$ cat src/rtl/sha256_pkg.sv
// Shared definitions for the SHA-256 block controller.
//   state_t     : controller FSM states
//   H_INIT      : SHA-256 initial chaining values H0..H7
//   WORD_W      : message/digest word width
//   BLOCK_WORDS : message words per 512-bit block
package sha256_pkg;
  localparam int WORD_W      = 32;
  localparam int BLOCK_WORDS = 16;

  typedef enum logic [2:0] {IDLE, LOAD, ROUND, WAIT, UPDATE, OUT} state_t;

  localparam logic [31:0] H_INIT [0:7] = '{
    32'h6a09e667, 32'hbb67ae85, 32'h3c6ef372, 32'ha54ff53a,
    32'h510e527f, 32'h9b05688c, 32'h1f83d9ab, 32'h5be0cd19
  };
endpackage

$ cat src/rtl/sha256_block_ctrl_if.sv
// Handshake/bus bundle between the SHA-256 block controller and its
// neighbours (message source, round Generator, digest sink).
//   slave  : controller side
//   master : environment side (source, Generator, sink)
interface sha256_block_ctrl_if;
  import sha256_pkg::*;

  logic                  start;
  logic                  word_valid;
  logic [WORD_W-1:0]     word_in;
  logic                  word_last;
  logic                  word_ready;
  logic                  gen_run;
  logic [5:0]            gen_round;
  logic [WORD_W-1:0]     gen_word;
  logic [8*WORD_W-1:0]   gen_state;
  logic                  gen_rdy;
  logic [8*WORD_W-1:0]   gen_result;
  logic                  dout_valid;
  logic                  dout_ready;
  logic [WORD_W-1:0]     dout;
  logic                  busy;
  logic                  err;

  modport slave (
    input  start, word_valid, word_in, word_last, gen_rdy, gen_result, dout_ready,
    output word_ready, gen_run, gen_round, gen_word, gen_state, dout_valid, dout, busy, err
  );

  modport master (
    output start, word_valid, word_in, word_last, gen_rdy, gen_result, dout_ready,
    input  word_ready, gen_run, gen_round, gen_word, gen_state, dout_valid, dout, busy, err
  );
endinterface

$ cat src/rtl/sha256_word_buf.sv
// 16 x 32 message word buffer.
//   clk, rst  : clock, synchronous active-high clear
//   we/waddr/wdata : write port
//   raddr/rdata    : combinational read port
module sha256_word_buf
  import sha256_pkg::*;
(
  input  logic              clk,
  input  logic              rst,
  input  logic              we,
  input  logic [3:0]        waddr,
  input  logic [WORD_W-1:0] wdata,
  input  logic [3:0]        raddr,
  output logic [WORD_W-1:0] rdata
);
  logic [WORD_W-1:0] mem [BLOCK_WORDS];

  always_ff @(posedge clk) begin
    if (rst) begin
      for (int i = 0; i < BLOCK_WORDS; i++) mem[i] <= '0;
    end else if (we) begin
      mem[waddr] <= wdata;
    end
  end

  assign rdata = mem[raddr];
endmodule

$ cat src/rtl/sha256_block_ctrl.sv
// SHA-256 block sequencing controller: buffers a block of message words,
// walks the Generator through the rounds, feeds the result forward into
// H0..H7, chains blocks and finally streams the 8-word digest.
//   clk, rst_n : clock; rst_n is a synchronous ACTIVE-HIGH reset
//   bus        : sha256_block_ctrl_if.slave (message in, Generator, digest out)
//
// state  | meaning
// IDLE   | waiting for start
// LOAD   | accepting 16 message words into the buffer
// ROUND  | presenting round index/word to the Generator, one per cycle
// WAIT   | waiting (bounded) for Generator result
// UPDATE | feed-forward add into H0..H7
// OUT    | streaming digest words H0..H7
module sha256_block_ctrl
  import sha256_pkg::*;
#(
  parameter int GEN_TIMEOUT = 15,
  parameter int ROUNDS      = 64
) (
  input  logic                clk,
  input  logic                rst_n,
  sha256_block_ctrl_if.slave  bus
);
  localparam int          TMR_W      = $clog2(GEN_TIMEOUT + 1);
  localparam logic [TMR_W-1:0] TMR_LOAD = TMR_W'(GEN_TIMEOUT - 1);
  localparam logic [5:0]  LAST_ROUND = 6'(ROUNDS - 1);

  state_t               state;
  logic [3:0]           cnt;
  logic [TMR_W-1:0]     tmr;
  logic [2:0]           k;
  logic                 last_f;
  logic [WORD_W-1:0]    h     [8];
  logic [WORD_W-1:0]    res   [8];
  logic [WORD_W-1:0]    h_sum [8];
  logic [8*WORD_W-1:0]  h_cat;

  logic                 word_ready_q, gen_run_q, dout_valid_q, busy_q, err_q;
  logic [5:0]           gen_round_q;
  logic [8*WORD_W-1:0]  gen_state_q;
  logic [WORD_W-1:0]    dout_q;
  logic [WORD_W-1:0]    buf_rdata;
  logic                 buf_we;

  assign buf_we = (state == LOAD) && bus.word_valid && word_ready_q;

  sha256_word_buf u_buf (
    .clk   (clk),
    .rst   (rst_n),
    .we    (buf_we),
    .waddr (cnt),
    .wdata (bus.word_in),
    .raddr (gen_round_q[3:0]),
    .rdata (buf_rdata)
  );

  // Feed-forward: independent mod-2^32 adds, no carry between words.
  always_comb begin
    h_cat = '0;
    for (int i = 0; i < 8; i++) begin
      h_sum[i] = h[i] + res[i];
      h_cat[(8*WORD_W-1) - WORD_W*i -: WORD_W] = h[i];
    end
  end

  always_ff @(posedge clk) begin
    if (rst_n) begin
      state        <= IDLE;
      cnt          <= '0;
      tmr          <= '0;
      k            <= '0;
      last_f       <= 1'b0;
      word_ready_q <= 1'b0;
      gen_run_q    <= 1'b0;
      gen_round_q  <= '0;
      gen_state_q  <= '0;
      dout_valid_q <= 1'b0;
      dout_q       <= '0;
      busy_q       <= 1'b0;
      err_q        <= 1'b0;
      for (int i = 0; i < 8; i++) begin
        h[i]   <= H_INIT[i];
        res[i] <= '0;
      end
    end else begin
      case (state)
        IDLE: begin
          if (bus.start) begin
            state        <= LOAD;
            word_ready_q <= 1'b1;
            busy_q       <= 1'b1;
            err_q        <= 1'b0;
            cnt          <= '0;
            for (int i = 0; i < 8; i++) h[i] <= H_INIT[i];
          end
        end
        LOAD: begin
          if (bus.word_valid && word_ready_q) begin
            if (cnt == 4'(BLOCK_WORDS - 1)) begin
              cnt          <= '0;
              last_f       <= bus.word_last;
              word_ready_q <= 1'b0;
              gen_run_q    <= 1'b1;
              gen_round_q  <= '0;
              // Working-variable init is frozen for the whole block.
              gen_state_q  <= h_cat;
              state        <= ROUND;
            end else begin
              cnt <= cnt + 4'd1;
            end
          end
        end
        ROUND: begin
          if (gen_round_q == LAST_ROUND) begin
            gen_run_q   <= 1'b0;
            gen_round_q <= '0;
            tmr         <= TMR_LOAD;
            state       <= WAIT;
          end else begin
            gen_round_q <= gen_round_q + 6'd1;
          end
        end
        WAIT: begin
          if (bus.gen_rdy) begin
            for (int i = 0; i < 8; i++)
              res[i] <= bus.gen_result[(8*WORD_W-1) - WORD_W*i -: WORD_W];
            state <= UPDATE;
          end else if (tmr == '0) begin
            err_q  <= 1'b1;
            busy_q <= 1'b0;
            state  <= IDLE;
          end else begin
            tmr <= tmr - 1'b1;
          end
        end
        UPDATE: begin
          for (int i = 0; i < 8; i++) h[i] <= h_sum[i];
          if (last_f) begin
            state        <= OUT;
            dout_valid_q <= 1'b1;
            dout_q       <= h_sum[0];
            k            <= '0;
          end else begin
            state        <= LOAD;
            word_ready_q <= 1'b1;
          end
        end
        OUT: begin
          if (bus.dout_ready) begin
            if (k == 3'd7) begin
              dout_valid_q <= 1'b0;
              dout_q       <= '0;
              busy_q       <= 1'b0;
              state        <= IDLE;
            end else begin
              k      <= k + 3'd1;
              dout_q <= h[k + 3'd1];
            end
          end
        end
        default: state <= IDLE;
      endcase
    end
  end

  assign bus.word_ready = word_ready_q;
  assign bus.gen_run    = gen_run_q;
  assign bus.gen_round  = gen_round_q;
  assign bus.gen_word   = (gen_run_q && (gen_round_q < 6'(BLOCK_WORDS))) ? buf_rdata : '0;
  assign bus.gen_state  = gen_state_q;
  assign bus.dout_valid = dout_valid_q;
  assign bus.dout       = dout_q;
  assign bus.busy       = busy_q;
  assign bus.err        = err_q;
endmodule

$ cat src/flat_wrapper.sv
// flat-port wrapper written by rule: the top's interface ports become plain ports
module sha256_block_ctrl_flat import sha256_pkg::*;
#(
  parameter int GEN_TIMEOUT = 15,
  parameter int ROUNDS      = 64
)
  (clk, rst_n, bus_start, bus_word_valid, bus_word_in, bus_word_last, bus_gen_rdy, bus_gen_result, bus_dout_ready, bus_word_ready, bus_gen_run, bus_gen_round, bus_gen_word, bus_gen_state, bus_dout_valid, bus_dout, bus_busy, bus_err);
  sha256_block_ctrl_if bus_i ();
  input  logic clk;
  input  logic rst_n;
  input wire logic [$bits(bus_i.start)-1:0] bus_start;
  input wire logic [$bits(bus_i.word_valid)-1:0] bus_word_valid;
  input wire logic [$bits(bus_i.word_in)-1:0] bus_word_in;
  input wire logic [$bits(bus_i.word_last)-1:0] bus_word_last;
  input wire logic [$bits(bus_i.gen_rdy)-1:0] bus_gen_rdy;
  input wire logic [$bits(bus_i.gen_result)-1:0] bus_gen_result;
  input wire logic [$bits(bus_i.dout_ready)-1:0] bus_dout_ready;
  output wire logic [$bits(bus_i.word_ready)-1:0] bus_word_ready;
  output wire logic [$bits(bus_i.gen_run)-1:0] bus_gen_run;
  output wire logic [$bits(bus_i.gen_round)-1:0] bus_gen_round;
  output wire logic [$bits(bus_i.gen_word)-1:0] bus_gen_word;
  output wire logic [$bits(bus_i.gen_state)-1:0] bus_gen_state;
  output wire logic [$bits(bus_i.dout_valid)-1:0] bus_dout_valid;
  output wire logic [$bits(bus_i.dout)-1:0] bus_dout;
  output wire logic [$bits(bus_i.busy)-1:0] bus_busy;
  output wire logic [$bits(bus_i.err)-1:0] bus_err;
  assign bus_i.start = bus_start;
  assign bus_i.word_valid = bus_word_valid;
  assign bus_i.word_in = bus_word_in;
  assign bus_i.word_last = bus_word_last;
  assign bus_i.gen_rdy = bus_gen_rdy;
  assign bus_i.gen_result = bus_gen_result;
  assign bus_i.dout_ready = bus_dout_ready;
  assign bus_word_ready = bus_i.word_ready;
  assign bus_gen_run = bus_i.gen_run;
  assign bus_gen_round = bus_i.gen_round;
  assign bus_gen_word = bus_i.gen_word;
  assign bus_gen_state = bus_i.gen_state;
  assign bus_dout_valid = bus_i.dout_valid;
  assign bus_dout = bus_i.dout;
  assign bus_busy = bus_i.busy;
  assign bus_err = bus_i.err;
  sha256_block_ctrl #(.GEN_TIMEOUT(GEN_TIMEOUT), .ROUNDS(ROUNDS)) u_core (.clk(clk), .rst_n(rst_n), .bus(bus_i));
endmodule
$ cat config.mk
export PLATFORM = asap7
export DESIGN_NAME = sha256_block_ctrl_flat
export DESIGN_NICKNAME = d
export VERILOG_FILES = /design/src/rtl/sha256_pkg.sv /design/src/rtl/sha256_block_ctrl_if.sv /design/src/rtl/sha256_word_buf.sv /design/src/rtl/sha256_block_ctrl.sv /design/src/flat_wrapper.sv
export SDC_FILE = /design/constraint.sdc
export NUM_CORES = 2
export LEC_CHECK = 0
export BUFFER_PORTS_ARGS = -buffer_cell BUFx2_ASAP7_75t_R
export CORE_UTILIZATION = 49
export CORNER = TC
export CTS_CLUSTER_SIZE = 28
export DETAILED_ROUTE_END_ITERATION = 10
export PLACE_DENSITY = 0.71
export RECOVER_POWER = 50
export SYNTH_ARGS = -nofsm -noshare
export SYNTH_HDL_FRONTEND = slang
export SYNTH_SLANG_ARGS = --single-unit
$ cat constraint.sdc
# times in ps, capacitances in fF
create_clock -name clk -period 405 [get_ports clk]
set_input_delay 81 -clock clk [delete_from_list [all_inputs] [get_ports clk]]
set_output_delay 81 -clock clk [all_outputs]
set_load 1 [all_outputs]
### Word level (Yosys, flattened, before mapping)

Memory sizes are Yosys's and may differ from the RTL's. A register that Yosys moved wholly into a read port is not among the register bits.
Cells that the tools add are included.

| cells by class | value |
|---|---|
| $add $sub $neg | 12 |
| magnitude comparators | 1 |
| equality and inequality tests | 21 |
| multiplexer cells | 96 |
| bitwise gates (word level) | 24 |
| reductions and logical operators | 26 |

Operators with widths:

| kind | count |
|---|---|
| 32-bit two-way mux | 29 |
| 32-bit adder | 8 |
| 32-bit case mux with 2 select lines | 1 |
| 3-bit two-way mux | 12 |
| 4-bit two-way mux | 9 |
| 1-bit two-way mux | 32 |
| 32-bit OR reduction | 1 |
| 1-bit bitwise OR | 24 |
| 4-bit AND reduction | 5 |
| 6-bit two-way mux | 3 |
| 3-bit case mux with 6 select lines | 1 |
| 2-bit != test, second input constant | 8 |
| 4-bit case mux with 2 select lines | 2 |
| 6-bit case mux with 2 select lines | 1 |
| 3-bit AND reduction | 4 |
| 2-bit nonzero test | 5 |
| 3-bit equality test, second input constant | 3 |
| 2-bit by 1-bit != test with 1-bit output, second input constant | 4 |
| 7-bit AND reduction | 1 |
| 6-bit by 1-bit adder with 6-bit output, second input constant | 1 |
| 3-bit by 2-bit equality test with 1-bit output, second input constant | 2 |
| 6-bit equality test, second input constant | 1 |
| 6-bit by 5-bit less-than comparator with 1-bit output, second input constant | 1 |
| 1-bit case mux with 2 select lines | 3 |
| other kinds (14) | 19 |

| storage, ports and cells | value |
|---|---|
| bits in registers | 314 |
| bits in writable memories | 1024 |
| input bits | 295 |
| output and inout bits | 331 |
| word-level logic and storage cells | 196 |
| memories kept | 3 |

Memory list:

| name | words | width | read ports | clocked after Yosys merged registers in | wr ports | line | source |
|---|---|---|---|---|---|---|---|
| u_core.u_buf.mem | 16 | 32 | 1 | 1 | 16 | sha256_word_buf.sv:16 | `logic [WORD_W-1:0] mem [BLOCK_WORDS];` |
| u_core.h | 8 | 32 | 9 | 0 | 8 | sha256_block_ctrl.sv:33 | `logic [WORD_W-1:0] h [8];` |
| u_core.res | 8 | 32 | 8 | 0 | 8 | sha256_block_ctrl.sv:34 | `logic [WORD_W-1:0] res [8];` |

### Depth between registers and ports, before layout

| depth | value |
|---|---|
| depth in word-level cells | 8 |
| depth in mapped cells | 13 |
| gate-level depth less buffers | 12 |

### By module

Synthesis repeated with hierarchy kept, for this count alone.

| second synthesis, totals | value |
|---|---|
| cell total of the unflattened synthesis | 9103 |
| area total of the unflattened synthesis | 1143.641 µm² |

Modules (own cells, without submodules):

| module | times used | cells each | area an instance (µm²) |
|---|---|---|---|
| sha256_block_ctrl | 1 | 6151 | 767.083 |
| sha256_word_buf | 1 | 2952 | 376.558 |

### Least setup slack after synthesis

Ideal clock, no wire load.

| timing | value |
|---|---|
| kind | reg2reg |
| start | memory u_core.h[1][0] |
| end | memory u_core.h[1][28] |
| setup time | 6.8 ps |
| arrival time | 425.9 ps |
| data required time | 398.2 ps |
| path slack | -27.7 ps |
| cell stages (with the launch flop) | 13 |
| path buffers | 0 |
| clock period less this slack | 432.7 ps |
| path through | DFFHQNx1 -> NOR2x1 -> FAx1 -> MAJx2 -> MAJx2 -> OA211x2 -> OA211x2 -> OA31x2 -> OA21x2 -> OA21x2 -> XNOR2x1 -> OR3x1 -> OA211x2 |

RTL lines:

| element | line |
|---|---|
| start: declaration | sha256_block_ctrl.sv:33 |

==> reports/qor.csv <==
metric;value;unit
drv_cap;0;
fin_nets;10200;
row_count;178;
setup_viol;399;
cts_buffer_depth;3;
cts_made_buffers;77;
diodes;0;
ys_warn_count;1;
finalHoldViolCount;0;
setup_ws;-102;ps
fmax;1970;MHz
dpl.hpwl;23.2;mm
wl;31.2;mm
critical-path-max-stage-delay;71;ps
first_iter_violations;1918;
syn_nets;9272;
grt_max_degree;115;
synthesis.area;1140;um^2
syn_to_final_growth;12.3;%
routed_via_density;8.34;
multi_input_area;643;um^2
clkPwrFrac;0.399;
ioPinCount;626;
grt_usage;0.141;
path_max_fanout;16;
rr_worst_depth;7;
p_total;9.56;mW
pwr_density_cell;7480;nW/um^2
worstMarginPinSlew;394;ps
fp.dieW;50.2;um
cp_cell_sequence;BUFx12f > BUFx24 > NAND2x2 > OA211x2 > OR3x1 > OA211x2 > OA21x2 > BUFx3;
period_share;1.25;
drv_slew;126;
ir_drop;6.95;mV
drive_gt1_frac;0.476;
root_buffer;BUFx16f;
failed_checks;slew limit, setup timing;
die-area;2520;um^2
wl_per_cell;2.98;um
clock-sinks;1342;
synth_cells;8969;
cp.arrival;426;ps
grt_pass1_wl;44.9;mm
final_area;1280;um^2
syn_avg_cell_area;0.127;um^2
synthDistinctLibCells;44;
clock_latency;110;ps
die_y;50.2;um
p_leak;1470;nW
slew_headroom;-0.232;
switching_share;0.259;
htreeDepth;3;
comb_power_share;0.176;
grt-ovfl-total;0;
port_buffers;625;
cp_slowest_cell;DFFHQNx3;
core_area;2310;um^2
clkSlewWorstSetupHoldPaths;17;ps
cts_tree;built;
crit_path_start_kind;flip-flop;
min_path_type;in -> reg;
dpl_cell_area;1190;um^2
intPower;7.09;mW
min_path_cells;2;
ys_seq_elements;1342;
crit_type;reg -> out;
outcome;finished with violations;
synthArstFlopShare;0;
synth_ff_type;DFFHQNx1;
worst_ep_required_time;324;ps
period_needed;507;ps
antenna_left;0;
grt_pass1_vias;76400;
rsz0062_at_grt;true;
regArea;392;um^2
switchingPower;2.47;mW
crit_path_frequent_cell;OA211x2;
gp_congestion;0.616;
synth_seq_area_share;0.344;
seq_power_share;0.425;
cp-end-kind;output pin;
num_vias;87200;
drc;0;
initial_core_util;0.492;
filler_cell_count;11100;
drtPass1Iterations;4;
finClkSkew;20.0;ps
## kinds of logic after synthesis
family          synth area share
buf+inv                   0.0917
simple gates               0.150
fa+ha+maj                 0.0343
compound gates             0.313
xor+xnor                  0.0673
flops                      0.344
## layout make-up
class | instances | share of cell area
clock buffers | 106 | 0.0304
clock inverters | 38 | 0.00519
inverters | 959 | 0.0330
multi-input cells | 5847 | 0.503
flip-flops and latches | 1342 | 0.306
well taps | 446 | 0.0102
repair buffers | 1717 | 0.112
## worst max-delay path: cells and delay by family (launching register included)
kind                   cells  cell delay (ps)
AO/OA/AOI/OAI              3              108
buffers and inverters      3               86
flip-flops                 1               70
AND/OR/NAND/NOR            2               39
## per-stage QoR
stage / hold WS, ps / utilization / setup WS (ps) / setup TNS [ps] / instances
2_1_floorplan: 51.3 / - / -26.4 / -196 / 8969
3_3_place_gp: 53.1 / 0.516 / -34.1 / -357 / 9788
3_5_place_dp: 52.5 / 0.516 / -37.4 / -422 / 9788
4_1_cts: 0.00246 / 0.552 / -106 / -3345 / 10400
5_1_grt: 7.14 / 0.553 / -117 / -16989 / 10500
6_report: 13.2 / 0.553 / -102 / -11431 / 10500
## Yosys cell counts, drive strengths merged, types with 9 or more instances
cell type / instances / area (um^2)
OR2: 249 / 21.8
XNOR2: 244 / 39.2
AOI211: 32 / 5.60
OA21: 795 / 81.1
AOI21: 84 / 9.80
OAI21: 697 / 81.3
MAJ: 285 / 37.4
AND3: 133 / 11.6
NOR2: 91 / 7.96
AO22: 296 / 38.8
OR4: 22 / 2.25
AO221: 37 / 5.39
AND2: 443 / 38.8
AO32: 12 / 1.40
OR3: 229 / 20.0
INV: 959 / 41.9
AOI22: 20 / 2.92
OR5: 9 / 1.05
AND4: 41 / 4.18
OA22: 13 / 1.90
NAND2: 660 / 57.7
DFFHQN: 1342 / 391
AO31: 10 / 2.33
OA31: 19 / 4.16
BUF: 821 / 62.4
AO21: 538 / 47.1
OA211: 564 / 65.8
OAI22: 28 / 4.08
NAND3: 23 / 3.69
XOR2: 233 / 37.4
## placed cells by master, fill, tap and decap left out, drive strengths merged, types with 285 or more instances in the layout
cell type,count
INV,988
NAND2,660
DFFHQN,1342
AO22,296
AO21,538
AND2,443
OA211,564
OAI21,697
MAJ,285
BUF,1823
OA21,795
## flip-flops by register name (all words and copies together) (netlist names), named ones only
register / count
u_core.bus.busy: 1
u_core.bus.dout: 32
u_core.bus.dout_valid: 1
u_core.bus.err: 1
u_core.bus.gen_round: 6
u_core.bus.gen_run: 1
u_core.bus.gen_state: 256
u_core.bus.word_ready: 1
u_core.cnt: 4
u_core.h: 256
u_core.k: 3
u_core.last_f: 1
u_core.res: 256
u_core.state: 3
u_core.tmr: 4
u_core.u_buf.mem: 512
## what timing repair did
action                                  in CTS  in global routing
setup buffers                               45                 33
hold buffers                               434                  0
pin swaps                                   66                 86
hold endpoints to repair                   256                  0
cloned                                       3                  8
endpoints found under the setup margin      82                108
resized for setup                           54                 44
## per-layer routing
metal	share of wire	wire, um	global-route usage	up-vias
M3	0.49	15300	0.292	5606
M1	-	-	-	32300
M7	0	0	0	-
M4	0.11	3560	0.0373	773
M5	0.042	1300	0.0402	12
M6	0.00029	9	0	2
M2	0.35	11000	0.317	48500
## worst paths after layout
kind,startpoint,endpoint,slack (ps)
worst max-delay path,flip-flop,bus_gen_word[1],-102
worst min-delay path,bus_gen_result[192],u_core.res[0][32],13
worst max register to register,u_core.cnt[0],u_core.bus.gen_state[4],-28
worst min register to register,u_core.bus.gen_run,u_core.bus.gen_run,53
## power by group through the flow
stage               sequential [mW]  clock, mW  combinational (mW)
finish                         4.07       3.81                1.69
global route                   4.06       3.93                1.75
CTS                            4.07       3.81                1.65
detailed placement             4.20          0                1.52
global placement               4.20          0                1.50
floorplan                      4.19          0                1.26
Power figures use the tool's default switching activity.
